File: src/rtl/fp16_mul_normalize.sv
// FP16 multiply back end: rebuilds the significand product from the fraction
// product, normalizes, rounds to nearest-even and packs the result.
// Two pipeline stages (operand/product register, output register) with
// valid/ready handshakes on both sides.
module fp16_mul_normalize (
  input  logic        clk,
  input  logic        rst_n,
  input  logic        in_valid,
  output logic        in_ready,
  input  logic [15:0] a_op,
  input  logic [15:0] b_op,
  input  logic [19:0] frac_prod,
  output logic        out_valid,
  input  logic        out_ready,
  output logic [15:0] out_result,
  output logic        out_ovf,
  output logic        out_unf
);

  localparam logic [1:0] CLS_NORM = 2'd0;
  localparam logic [1:0] CLS_ZERO = 2'd1;
  localparam logic [1:0] CLS_INF  = 2'd2;
  localparam logic [1:0] CLS_NAN  = 2'd3;

  // stage 1 registers
  logic              s1_valid_q, s1_valid_d;
  logic [21:0]       s1_p_q, s1_p_d;
  logic [6:0]        s1_e_q, s1_e_d;
  logic [1:0]        s1_cls_q, s1_cls_d;
  logic              s1_sign_q, s1_sign_d;

  // output registers
  logic              out_valid_q, out_valid_d;
  logic [15:0]       out_result_q, out_result_d;
  logic              out_ovf_q, out_ovf_d;
  logic              out_unf_q, out_unf_d;

  logic              s2_adv;
  logic              accept;

  // stage 1 datapath signals
  logic [4:0]        ea, eb;
  logic              a_zero, b_zero, a_inf, b_inf;
  logic [1:0]        cls_in;
  logic [10:0]       fsum;

  // stage 2 datapath signals
  logic [9:0]        m_n, m_r;
  logic              g_n, s_n, rnd;
  logic signed [6:0] e_n, e_r;
  logic [15:0]       res;
  logic              res_ovf, res_unf;

  assign s2_adv    = !out_valid_q || out_ready;
  assign in_ready  = !s1_valid_q || s2_adv;
  assign accept    = in_valid && in_ready;

  assign out_valid  = out_valid_q;
  assign out_result = out_result_q;
  assign out_ovf    = out_ovf_q;
  assign out_unf    = out_unf_q;

  // operand classification and unnormalized significand product
  always_comb begin
    ea     = a_op[14:10];
    eb     = b_op[14:10];
    a_zero = (ea == 5'd0);
    b_zero = (eb == 5'd0);
    a_inf  = (ea == 5'd31);
    b_inf  = (eb == 5'd31);
    fsum   = {1'b0, a_op[9:0]} + {1'b0, b_op[9:0]};
    if ((a_inf && b_zero) || (b_inf && a_zero)) cls_in = CLS_NAN;
    else if (a_inf || b_inf)                    cls_in = CLS_INF;
    else if (a_zero || b_zero)                  cls_in = CLS_ZERO;
    else                                        cls_in = CLS_NORM;
  end

  // stage 1 capture: loads whenever the stage is empty or draining
  always_comb begin
    s1_valid_d = s1_valid_q;
    s1_p_d     = s1_p_q;
    s1_e_d     = s1_e_q;
    s1_cls_d   = s1_cls_q;
    s1_sign_d  = s1_sign_q;
    if (in_ready) begin
      s1_valid_d = in_valid;
      if (in_valid) begin
        // (1+fa)(1+fb) scaled by 2^20: hidden-bit term, cross terms, fraction product
        s1_p_d    = 22'h100000 + {1'b0, fsum, 10'b0} + {2'b00, frac_prod};
        s1_e_d    = {2'b00, ea} + {2'b00, eb} - 7'd15;
        s1_cls_d  = cls_in;
        s1_sign_d = a_op[15] ^ b_op[15];
      end
    end
  end

  // normalize, round-to-nearest-even, and select special results
  always_comb begin
    if (s1_p_q[21]) begin
      m_n = s1_p_q[20:11];
      g_n = s1_p_q[10];
      s_n = |s1_p_q[9:0];
      e_n = s1_e_q + 7'sd1;
    end else begin
      m_n = s1_p_q[19:10];
      g_n = s1_p_q[9];
      s_n = |s1_p_q[8:0];
      e_n = s1_e_q;
    end
    rnd = g_n && (s_n || m_n[0]);
    m_r = m_n + {9'd0, rnd};
    // mantissa carry-out means the significand became exactly 2.0
    e_r = e_n + ((rnd && (m_n == 10'h3ff)) ? 7'sd1 : 7'sd0);

    res_ovf = 1'b0;
    res_unf = 1'b0;
    case (s1_cls_q)
      CLS_NAN:  res = 16'h7E00;
      CLS_INF:  res = {s1_sign_q, 15'h7C00};
      CLS_ZERO: res = {s1_sign_q, 15'h0000};
      default: begin
        if (e_r >= 7'sd31) begin
          res     = {s1_sign_q, 15'h7C00};
          res_ovf = 1'b1;
        end else if (e_r <= 7'sd0) begin
          res     = {s1_sign_q, 15'h0000};
          res_unf = 1'b1;
        end else begin
          res = {s1_sign_q, e_r[4:0], m_r};
        end
      end
    endcase
  end

  // output register: holds while the consumer stalls
  always_comb begin
    out_valid_d  = out_valid_q;
    out_result_d = out_result_q;
    out_ovf_d    = out_ovf_q;
    out_unf_d    = out_unf_q;
    if (s2_adv) begin
      out_valid_d = s1_valid_q;
      if (s1_valid_q) begin
        out_result_d = res;
        out_ovf_d    = res_ovf;
        out_unf_d    = res_unf;
      end
    end
  end

  // pipeline state
  always_ff @(posedge clk or negedge rst_n) begin
    if (!rst_n) begin
      s1_valid_q   <= 1'b0;
      s1_p_q       <= '0;
      s1_e_q       <= '0;
      s1_cls_q     <= CLS_NORM;
      s1_sign_q    <= 1'b0;
      out_valid_q  <= 1'b0;
      out_result_q <= 16'h0000;
      out_ovf_q    <= 1'b0;
      out_unf_q    <= 1'b0;
    end else begin
      s1_valid_q   <= s1_valid_d;
      s1_p_q       <= s1_p_d;
      s1_e_q       <= s1_e_d;
      s1_cls_q     <= s1_cls_d;
      s1_sign_q    <= s1_sign_d;
      out_valid_q  <= out_valid_d;
      out_result_q <= out_result_d;
      out_ovf_q    <= out_ovf_d;
      out_unf_q    <= out_unf_d;
    end
  end

endmodule

File: config.mk
export PLATFORM = asap7
export DESIGN_NAME = fp16_mul_normalize
export DESIGN_NICKNAME = d
export VERILOG_FILES = /design/src/rtl/fp16_mul_normalize.sv
export SDC_FILE = /design/constraint.sdc
export NUM_CORES = 1
export LEC_CHECK = 0
export ABC_CLOCK_PERIOD_IN_PS = 965
export BUFFER_PORTS_ARGS = -buffer_cell BUFx2_ASAP7_75t_R
export CAP_MARGIN = 0
export CORE_MARGIN = 1
export CORE_UTILIZATION = 35
export CORNER = TC
export CTS_CLUSTER_DIAMETER = 20
export CTS_CLUSTER_SIZE = 30
export DETAILED_ROUTE_END_ITERATION = 8
export GPL_ROUTABILITY_DRIVEN = 0
export PLACE_DENSITY = 0.53
export SYNTH_ARGS = -nofsm -noshare
export SYNTH_HDL_FRONTEND = slang
export SYNTH_SLANG_ARGS = --single-unit
File: constraint.sdc
# times in ps, capacitances in fF
create_clock -name clk -period 965 [get_ports clk]
set_input_delay 48.25 -clock clk [delete_from_list [all_inputs] [get_ports clk]]
set_output_delay 48.25 -clock clk [all_outputs]
set_load 3 [all_outputs]
==> results of run 1 <==
## worst max path at each step
stage	to	slack (ps)	cells after the start
final	out_result[0]$_DFFE_PN0P_	395	9
after global routing	out_result[0]$_DFFE_PN0P_	370	9
after CTS	out_result[0]$_DFFE_PN0P_	395	9
after detailed placement	out_result[0]$_DFFE_PN0P_	404	9
after global placement	out_result[0]$_DFFE_PN0P_	409	9
after floorplan	s1_p_q[20]$_DFFE_PN0P_	480	16
## power groups by stage
stage | clock network [mW] | registers (mW) | logic [mW]
floorplan | 0 | 0.0911 | 0.121
global placement | 0 | 0.0964 | 0.138
detailed placement | 0 | 0.0968 | 0.138
CTS | 0.0352 | 0.0950 | 0.138
global route | 0.0372 | 0.0967 | 0.145
finish | 0.0343 | 0.0947 | 0.137
## sequential cells by signal (all words and copies together) (netlist names)
| name | cells |
|---|---|
| out_result | 16 |
| s1_p_q | 22 |
| s1_e_q | 7 |
| s1_sign_q | 1 |
| out_ovf | 1 |
| s1_cls_q | 2 |
| out_valid | 1 |
| out_unf | 1 |
| s1_valid_q | 1 |
## cells by family after synthesis
kind of cell | Yosys count | share of synthesized area
adders and majority gates | 13 | 0.03705
and+or+nand+nor | 159 | 0.2340
xor gates and xnor gates | 40 | 0.1006
other | 1 | 0.0006862
DFF | 52 | 0.3092
AOI/OAI and AO/OA | 135 | 0.2637
buffers and inverters | 62 | 0.05467
## critical path, cell delays in order, from the launching register on
cell and delay [ps]:
DFFASRHQNx1 131, INVx2 59, AO21x1 40, OR3x1 47, OR5x1 55, OA21x2 32, OR4x1 45, AO221x1 42
OR3x1 64, OAI22x1 25
## metal layers
| metal | wire [µm] | share of wire |
|---|---|---|
| M7 | 0 | 0 |
| M2 | 454 | 0.40 |
| M4 | 73 | 0.064 |
| M5 | 61 | 0.054 |
| M3 | 547 | 0.48 |
| M6 | 0 | 0 |
## cell usage after synthesis, drive strengths merged, types with 5 or more instances
library cell	count	share of area
AND2	30	0.042
AND3	20	0.027
AND4	8	0.013
AND5	5	0.0091
AO21	43	0.059
AOI21	9	0.016
AOI22	8	0.018
BUF	21	0.026
DFFASRHQN	52	0.31
FA	9	0.029
INV	41	0.028
NAND2	18	0.025
NOR2	20	0.027
OA21	17	0.027
OA211	7	0.013
OAI21	12	0.022
OAI22	11	0.025
OR2	20	0.027
OR3	19	0.026
OR4	7	0.011
OR5	7	0.013
XNOR2	26	0.065
XOR2	14	0.035
## per-stage QoR
stage / util / worst slack (ps) / hold slack (ps)
6_report: 0.4139 / 395.0 / 5.533
5_1_grt: 0.4139 / 369.7 / 1.133
4_1_cts: 0.4139 / 394.8 / 2.939
3_5_place_dp: 0.4087 / 403.6 / 57.55
3_3_place_gp: 0.4087 / 409.4 / 57.00
2_1_floorplan: - / 480.2 / 27.09
## what timing repair did
item / in CTS / in global routing
hold endpoints to repair: 1 / 0
hold buffers: 1 / 0
endpoints found under the setup margin: 0 / 0
## layout make-up
| type | count | share of cell area |
|---|---|---|
| clock inverter | 1 | 0.001188 |
| timing repair buffer | 77 | 0.07644 |
| tap | 98 | 0.03881 |
| tie | 52 | 0.03089 |
| sequential | 52 | 0.2677 |
| clock buffer | 7 | 0.01030 |
| multi-input combinational | 347 | 0.5501 |
| inverter | 41 | 0.02455 |
==> impl_metrics.py, run 1 <==
metrics = {
    "placed_design": {
        "io_buffer_count": 75,
        "placed_area_um2": 72.71,
        "hpwl_um": 938.8,
        "dp_cells": 666,
    },
    "sta": {
        "maxSlewViolCount": 0,
        "final-setup-viol-count": 0,
        "slew_headroom": 0.2957,
        "period_needed_ps": 570.0,
        "rsz0062_at_grt": "false",
        "hold_viol_final": 0,
        "clock_skew_ps": 4.179,
        "tns_ps": 0,
        "tightest_slew_ps": 225.4,
        "fin_crit_sh": 0.5907,
        "fmax_ghz": 1.754,
    },
    "clock_network": {
        "cts_tree": "built",
        "h-tree-depth": 2,
        "postCtsSetupBuffers": 0,
        "cts-buffers-inserted": 5,
        "insertion_delay_ps": 59,
        "cts_repair_resize_count": 0,
        "clkSinkCount": 52,
        "clockRootBuffer": "BUFx4",
        "cts_buffer_depth": 2,
        "clk_pin_slew_ps": 28,
    },
    "run": {
        "cap_violations": 0,
    },
    "floorplan": {
        "die_x_um": 15.50,
        "boundaryPins": 76,
        "num_rows": 49,
        "dieHeight_um": 15.50,
        "core_um2": 177.9,
        "dieArea_um2": 240.1,
        "initial_core_util": 0.3583,
    },
    "worst_setup_path": {
        "cp.required_ps": 1002,
        "cp-start-kind": "flop",
        "reg2reg_slack_ps": 395,
        "worstPathArrival_ps": 607,
        "timing.critical_path.from": "s1_p_q[21]$_DFFE_PN0P_",
        "cp_max_fo": 22,
        "reg2reg_depth": 9,
        "r2r-start": "s1_p_q[21]$_DFFE_PN0P_",
        "path_class": "flop to flop",
        "r2r_end": "out_result[0]$_DFFE_PN0P_",
        "crit_path_end_kind": "flop",
    },
    "finish": {
        "nFillCells": 908,
        "diodes": 0,
        "seq_area_um2": 19.71,
        "fin_nets": 641,
        "final_area_um2": 73.63,
        "finalNonFillerCells": 675,
        "layout-drive-gt1-share": 0.3830,
        "multi_input_area_um2": 40.50,
        "final_cell_mix": "BUFx2, DFFASRHQNx1, TIEHIx1",
        "area_delta_synth_final_pct": 15.51,
        "final_common_cell": "BUFx2",
    },
    "power": {
        "p_int_mw": 0.1611,
        "p_comb_frac": 0.515,
        "vdd_drop_max_mv": 0.8605,
        "swShare": 0.3945,
        "powerDensity_mw_per_mm2": 3616,
        "leakagePower_nw": 47.34,
        "p_total_mw": 0.2662,
        "p_switching_mw": 0.1050,
        "clkPwrFrac": 0.129,
        "p_seq_frac": 0.356,
    },
    "worst_hold_path": {
        "whs_path_depth": 2,
        "min_path_type": "input port to flop",
        "worstHoldStart": "frac_prod[4]",
        "hold_end": "s1_p_q[4]$_DFFE_PN0P_",
    },
    "yosys": {
        "synthDistinctLibCells": 42,
        "synth_warnings": 1,
        "ys_async_sr_fraction": 1.000,
        "synthCells": 462,
        "synth_area_per_cell_um2": 0.1380,
        "yosysSeqAreaShare": 0.3092,
        "syn_area_um2": 63.74,
        "synthFlopType": "DFFASRHQNx1",
        "synth-seq-cells": 52,
    },
    "route": {
        "drt_iter0_drc": 71,
        "drt_wl_total_um": 1137,
        "dr.pass1.iters": 3,
        "drt-wirelength-per-cell_um": 1.684,
        "ant_nets": 0,
        "drc_errors": 0,
        "num_vias": 4472,
        "drt-vias-per-instance": 6.625,
    },
    "grt": {
        "grt_use_m2": 0.1330,
        "grt.total_usage": 0.05928,
        "grt_pass1_wl_um": 1946,
        "grt_overflow": 0,
        "grt_max_degree": 53,
        "grt_use_m4": 0.01526,
        "grtUsagem3": 0.1155,
        "first_global_vias": 4447,
        "grt_busiest_layer": "M2",
    },
    "status": {
        "status": "completed",
    },
}
Note: power is estimated with default switching activity, not from simulation.
==> run 2: changes to the inputs <==
--- a/config.mk
+++ b/config.mk
@@ -5,7 +5,8 @@
 export SDC_FILE = /design/constraint.sdc
 export NUM_CORES = 1
 export LEC_CHECK = 0
-export ABC_CLOCK_PERIOD_IN_PS = 965
+export ABC_AREA = 1
+export ABC_CLOCK_PERIOD_IN_PS = 528
 export BUFFER_PORTS_ARGS = -buffer_cell BUFx2_ASAP7_75t_R
 export CAP_MARGIN = 0
 export CORE_MARGIN = 1
==> constraint.sdc (replaced) <==
# times in ps, capacitances in fF
create_clock -name clk -period 528 [get_ports clk]
set_input_delay 26.4 -clock clk [delete_from_list [all_inputs] [get_ports clk]]
set_output_delay 26.4 -clock clk [all_outputs]
set_load 3 [all_outputs]
==> run 2 against run 1 <==
The run now ends with hold timing unresolved. Combinational power up 120%. Clock skew down 0.91 ps. Total power up 95%. Sequential cell count unchanged. Hold slack worse by 7.1 ps. Setup slack worse by 310 ps. Sequential share of layout area down 1.6 points. Die area up 2.7%. Core utilization up 0.99 points. Design area up 6.2%. Critical path depth up 4. Clock power up 99%. Largest power group unchanged. Highest routed layer unchanged.
==> impl_metrics.py, run 2 <==
metrics = {
    "status": {
        "status": "finished, violations left",
        "violations": "hold timing",
    },
    "finish": {
        "regMostFlops": "s1_p_q",
        "area_delta_synth_final_pct": 18.98,
        "layout-drive-gt1-share": 0.3262,
        "final_area_um2": 78.16,
        "final_common_cell": "BUFx2",
        "final_cell_mix": "BUFx2, INVx1, NAND2x1",
        "largest_reg_flops": 22,
        "fin_nets": 720,
        "diodes": 0,
    },
    "yosys": {
        "synthCells": 504,
        "synthTopCellsByCount": "INVx1, NAND2x1, NOR2x1",
        "synth_area_leaders": "DFFASRHQNx1, NAND2x1, NOR2x1, XOR2x2, OAI21x1",
        "yosysSeqAreaShare": 0.3000,
        "syn_area_um2": 65.70,
        "synth_top_cell_by_area": "DFFASRHQNx1",
        "synth_area_per_cell_um2": 0.1304,
        "synth_warnings": 1,
        "yosysTopAreaCellShare": 0.3000,
        "synth-seq-cells": 52,
        "yosysMostFrequentCell": "INVx1",
        "ys_async_sr_fraction": 1.000,
        "synthDistinctLibCells": 40,
        "synthFlopType": "DFFASRHQNx1",
    },
    "sta": {
        "fmax_ghz": 2.275,
        "slew_headroom": 0.3291,
        "maxSlewViolCount": 0,
        "hold_viol_final": 3,
        "tns_ps": 0,
        "period_needed_ps": 439.5,
        "whs_ps": -1.609,
        "tightest_slew_ps": 214.7,
        "clock_skew_ps": 3.273,
        "fin_crit_sh": 0.8324,
        "rsz0062_at_grt": "false",
        "final-setup-viol-count": 0,
    },
    "route": {
        "num_vias": 4309,
        "ant_nets": 0,
        "drt-vias-per-instance": 5.700,
        "drt-wirelength-per-cell_um": 1.433,
        "wl_m4_um": 74,
        "drc_errors": 0,
        "wl_m3_um": 506,
        "drt_wl_total_um": 1083,
        "drt_iter0_drc": 87,
        "dr.pass1.iters": 2,
        "wirelength_m2_um": 448,
    },
    "worst_setup_path": {
        "worstPathArrival_ps": 481,
        "path_class": "flop to flop",
        "cp.required_ps": 570,
        "reg2reg_depth": 13,
        "crit_chain": "BUFx3 > INVx2 > NAND2x1 > NAND2x2 > NOR3x2 > NAND3x2 > NOR3x2 > AND2x4 > XOR2x2 > OAI21x1 > AOI21x1 > INVx2 > OAI21x1",
        "crit_path_end_kind": "flop",
        "max_stage_delay_ps": 64,
        "r2r_end": "out_result[1]$_DFFE_PN0P_",
        "slowest_stage": "DFFASRHQNx1",
        "cp-start-kind": "flop",
        "reg2reg_slack_ps": 88,
        "cp_max_fo": 14,
        "crit_buf_inv": 3,
        "r2r-start": "s1_p_q[21]$_DFFE_PN0P_",
        "path_delay_family": "simple AND/OR/NAND/NOR gates",
    },
    "grt": {
        "grt_use_m4": 0.01924,
        "first_global_vias": 4446,
        "grt_busiest_layer": "M2",
        "grtUsagem3": 0.1088,
        "grt_use_m2": 0.1329,
        "grt.total_usage": 0.05784,
        "grt_max_degree": 53,
        "grt_overflow": 0,
        "grt_pass1_wl_um": 1903,
    },
    "floorplan": {
        "boundaryPins": 76,
        "dieHeight_um": 15.70,
        "die_x_um": 15.70,
        "dieArea_um2": 246.5,
        "num_rows": 50,
        "core_um2": 184.4,
        "initial_core_util": 0.3562,
    },
    "clock_network": {
        "cts_tree": "built",
        "postCtsSetupBuffers": 0,
        "insertion_delay_ps": 60,
        "h-tree-depth": 2,
        "cts_buffer_depth": 2,
        "clkSinkCount": 52,
        "clk_pin_slew_ps": 30,
        "clockRootBuffer": "BUFx4",
        "cts_repair_resize_count": 0,
        "cts-buffers-inserted": 5,
    },
    "placed_design": {
        "io_buffer_count": 75,
        "placed_area_um2": 75.41,
        "hpwl_um": 902.5,
    },
    "worst_hold_path": {
        "min_path_type": "input port to async pin",
    },
    "power": {
        "leakagePower_nw": 49.04,
        "powerDensity_mw_per_mm2": 6635,
        "vdd_drop_max_mv": 1.677,
    },
    "run": {
        "cap_violations": 0,
    },
}
## run 2: changes by cell type after synthesis, sizes merged, moves of 15 or more
cell	before	now
NAND2	18	68
NOR2	20	59
INV	41	78
OAI21	12	37
AOI21	9	33
XNOR2	26	8
OR3	19	4
XOR2	14	29
## run 2: cell families after synthesis
logic type                 after synthesis  share of synthesized area
AOI/OAI and AO/OA                      126                     0.2086
other                                    1                  0.0006658
xor gates and xnor gates                37                    0.09077
adders and majority gates               10                    0.02996
buffers and inverters                   89                    0.07324
and+or+nand+nor                        189                     0.2967
DFF                                     52                     0.3000
## run 2: report_power, final
part | total [mW] | leakage (nW) | switching, mW | internal, mW
sequential | 0.152 | 8.85 | 0.0170 | 0.135
combinational | 0.298 | 39.0 | 0.177 | 0.121
clock | 0.0683 | 1.15 | 0.0376 | 0.0307
## run 2: final cells by class
type                            instances  area [µm²]
Tap cell                              100       2.916
Tie cell                               52       2.274
Clock buffer                            7      0.8602
Clock inverter                          1     0.07290
Multi-Input combinational cell        362       41.13
Timing Repair Buffer                  104       7.640
Inverter                               78       3.558
Sequential cell                        52       19.71
Fill cell                             986       106.3
## run 2: what timing repair did
| item | CTS | global route |
|---|---|---|
| hold buffers | 25 | 0 |
| hold endpoints to repair | 13 | 0 |
| setup endpoints to repair | 0 | 0 |
## run 2: routing by layer
metal | share of wire | vias to the layer above
M4 | 0.068 | 41
M3 | 0.47 | 141
M7 | 0 | -
M2 | 0.41 | 2302
M1 | - | 1825
M6 | 0 | 0
M5 | 0.049 | 0
## run 2: worst reg2reg max path, delay by kind of cell (launching register included)
family,cells,stage delay [ps]
buffers and inverters,3,98
AO/OA/AOI/OAI,3,62
XOR/XNOR,1,37
AND/OR/NAND/NOR,6,161
flip-flops,1,64
## run 2: how the worst max path moves through the flow
stage / startpoint / end / slack, ps / cells after the start
global route: s1_p_q[21]$_DFFE_PN0P_ / out_result[5]$_DFFE_PN0P_ / 63 / 14
global placement: a_op[0] / s1_p_q[20]$_DFFE_PN0P_ / 50 / 18
floorplan: a_op[0] / s1_p_q[20]$_DFFE_PN0P_ / 95 / 17
finish: s1_p_q[21]$_DFFE_PN0P_ / out_result[1]$_DFFE_PN0P_ / 88 / 13
detailed placement: a_op[0] / s1_p_q[20]$_DFFE_PN0P_ / 45 / 18
CTS: s1_p_q[21]$_DFFE_PN0P_ / out_result[1]$_DFFE_PN0P_ / 86 / 13
## run 2: per-stage QoR
step                        util  instances  setup WS (ps)  hold slack, ps  power (mW)
after CTS                 0.4238        756          86.27           1.840      0.5243
after global routing      0.4238        756          62.65          0.4457      0.5450
after global placement    0.4089        723          50.43           41.68      0.4517
final                     0.4238        756          88.50          -1.609      0.5186
after floorplan                -        555          94.94           5.237      0.4131
after detailed placement  0.4089        723          45.24           42.23      0.4538
==> run 3: changes to the inputs <==
--- a/config.mk
+++ b/config.mk
@@ -6,7 +6,7 @@
 export NUM_CORES = 1
 export LEC_CHECK = 0
 export ABC_AREA = 1
-export ABC_CLOCK_PERIOD_IN_PS = 528
+export ABC_CLOCK_PERIOD_IN_PS = 400
 export BUFFER_PORTS_ARGS = -buffer_cell BUFx2_ASAP7_75t_R
 export CAP_MARGIN = 0
 export CORE_MARGIN = 1
@@ -16,7 +16,7 @@
 export CTS_CLUSTER_SIZE = 30
 export DETAILED_ROUTE_END_ITERATION = 8
 export GPL_ROUTABILITY_DRIVEN = 0
-export PLACE_DENSITY = 0.53
+export PLACE_DENSITY = 0.55
 export SYNTH_ARGS = -nofsm -noshare
 export SYNTH_HDL_FRONTEND = slang
 export SYNTH_SLANG_ARGS = --single-unit
==> constraint.sdc (replaced) <==
# times in ps, capacitances in fF
create_clock -name clk -period 400 [get_ports clk]
set_input_delay 20 -clock clk [delete_from_list [all_inputs] [get_ports clk]]
set_output_delay 20 -clock clk [all_outputs]
set_load 3 [all_outputs]
==> run 3 against run 2 <==
The flow still finishes with violations (hold timing). Fmax up 11%. Sequential power up 32%. Non-clock buffer count up 60. Critical path type unchanged. Sequential cell count unchanged.
==> impl_metrics.py, run 3 (synthesized netlist as in run 2, its figures left out) <==
metrics = {
    "status": {
        "status": "finished, violations left",
        "violations": "hold timing",
    },
    "sta": {
        "period_needed_ps": 394.6,
        "whs_ps": -8.344,
        "maxSlewViolCount": 0,
        "hold_viol_final": 12,
        "clock_skew_ps": 4.496,
        "fmax_ghz": 2.534,
        "rsz0062_at_grt": "true",
        "fin_crit_sh": 0.9865,
        "final-setup-viol-count": 0,
        "slew_headroom": 0.1993,
        "tightest_slew_ps": 256.2,
    },
    "finish": {
        "final_cell_mix": "BUFx2, INVx1, NAND2x1",
        "finalNonFillerCells": 816,
        "regMostFlops": "s1_p_q",
        "final_area_um2": 83.78,
        "area_delta_synth_final_pct": 27.52,
        "layout-drive-gt1-share": 0.3911,
        "largest_reg_flops": 22,
        "fin_nets": 780,
        "final_common_cell": "BUFx2",
        "diodes": 0,
    },
    "route": {
        "drt_iter0_drc": 83,
        "drc_errors": 0,
        "dr.pass1.iters": 4,
        "ant_nets": 0,
        "num_vias": 4522,
        "drt_wl_total_um": 1082,
        "drt-wirelength-per-cell_um": 1.326,
        "drt-vias-per-instance": 5.542,
    },
    "worst_setup_path": {
        "max_stage_delay_ps": 74,
        "cp.required_ps": 442,
        "crit_path_end_kind": "flop",
        "slowest_stage": "DFFASRHQNx1",
        "path_delay_family": "simple AND/OR/NAND/NOR gates",
        "cp_max_fo": 9,
        "crit_buf_inv": 3,
        "worstPathArrival_ps": 436,
        "cp-start-kind": "flop",
        "path_class": "flop to flop",
        "crit_chain": "BUFx6f > INVx3 > NAND2x1 > NAND2x1 > NOR3x2 > NAND3x2 > NOR3x2 > AND2x4 > XOR2x2 > OAI21x1 > AOI21x1 > INVx3 > OAI21x1",
    },
    "grt": {
        "first_global_vias": 4671,
        "grt_pass1_wl_um": 1941,
        "grt_overflow": 0,
        "grt_max_degree": 53,
        "grt.total_usage": 0.05825,
    },
    "power": {
        "p_seq_frac": 0.273,
        "vdd_drop_max_mv": 2.539,
        "p_comb_frac": 0.612,
        "powerDensity_mw_per_mm2": 8797,
        "leakagePower_nw": 56.93,
        "p_switching_mw": 0.3182,
        "swShare": 0.4318,
        "clkPwrFrac": 0.115,
        "p_total_mw": 0.7369,
        "p_int_mw": 0.4187,
    },
    "clock_network": {
        "clkSinkCount": 52,
        "cts-buffers-inserted": 5,
        "insertion_delay_ps": 60,
        "cts_tree": "built",
        "clk_pin_slew_ps": 30,
        "cts_buffer_depth": 2,
        "clockRootBuffer": "BUFx4",
        "h-tree-depth": 2,
    },
    "run": {
        "cap_violations": 0,
    },
    "placed_design": {
        "placed_area_um2": 79.80,
        "dp_cells": 771,
        "hpwl_um": 917.1,
        "io_buffer_count": 75,
    },
    "floorplan": {
        "initial_core_util": 0.3562,
        "boundaryPins": 76,
        "die_x_um": 15.70,
        "dieArea_um2": 246.5,
        "dieHeight_um": 15.70,
        "num_rows": 50,
        "core_um2": 184.4,
    },
    "worst_hold_path": {
        "min_path_type": "input port to async pin",
    },
}
## run 3: changes by cell type in the layout (fill, tap and decap cells not counted), sizes merged
cell and delta:
BUF +60
## run 3: layout make-up
cell class / count / area [µm²]
fillers: 1017 / 100.7
multi-input cells: 362 / 41.36
flip-flops and latches: 52 / 19.71
repair buffers: 164 / 13.05
inverters: 78 / 3.616
well taps: 100 / 2.916
tie cells: 52 / 2.274
clock buffers: 7 / 0.7582
clock inverters: 1 / 0.08748
## run 3: what timing repair did
action / in CTS / in global routing
endpoints found under the setup margin: 11 / 19
pin swaps: 1 / 12
gates resized for setup: 1 / 5
hold endpoints to repair: 16 / 0
setup buffers: 4 / 3
hold buffers: 30 / 0
## run 3: path summary, 6_finish.rpt
check,start,endpoint,slack (ps),cells after the start
setup / recovery,s1_p_q[21]$_DFFE_PN0P_,out_result[1]$_DFFE_PN0P_,5,13
hold / removal,rst_n,out_result[14]$_DFFE_PN0P_,-8,1
setup reg to reg,s1_p_q[21]$_DFFE_PN0P_,out_result[1]$_DFFE_PN0P_,5,13
hold reg to reg,s1_e_q[5]$_DFFE_PN0P_,s1_e_q[5]$_DFFE_PN0P_,58,1
max in group asynchronous,rst_n,s1_e_q[2]$_DFFE_PN0P_,342,1
min in group clk,a_op[14],s1_e_q[5]$_DFFE_PN0P_,2,4
## run 3: metrics by stage
stage | util | setup TNS (ps) | setup WS, ps
after floorplan | - | -51.03 | -21.58
after global placement | 0.4326 | -263.4 | -51.43
after detailed placement | 0.4326 | -307.8 | -56.71
after CTS | 0.4517 | -7.792 | -2.399
after global routing | 0.4542 | -144.5 | -13.72
final | 0.4542 | 0 | 5.411
## run 3: worst reg2reg max path, stage by stage, from the launching register on
cell and delay, ps:
DFFASRHQNx1 74, BUFx6f 32, INVx3 13, NAND2x1 10, NAND2x1 19, NOR3x2 24, NAND3x2 22, NOR3x2 27
AND2x4 29, XOR2x2 40, OAI21x1 17, AOI21x1 23, INVx3 25, OAI21x1 21
## run 3: routing by layer
layer / global-route usage / vias up / wire length (µm)
M3: 0.1171 / 127 / 532
M5: 0.02100 / 0 / 51
M7: 0 / - / 0
M6: 0 / 0 / 0
M1: - / 1945 / -
M2: 0.1279 / 2409 / 436
M4: 0.01780 / 41 / 62
## run 3: power by group through the flow
stage          clock [mW]  combinational [mW]  sequential [mW]
6_report           0.0846               0.451            0.201
5_1_grt            0.0899               0.478            0.204
4_1_cts            0.0863               0.451            0.201
3_5_place_dp            0               0.440            0.205
3_3_place_gp            0               0.436            0.205
2_1_floorplan           0               0.341            0.204
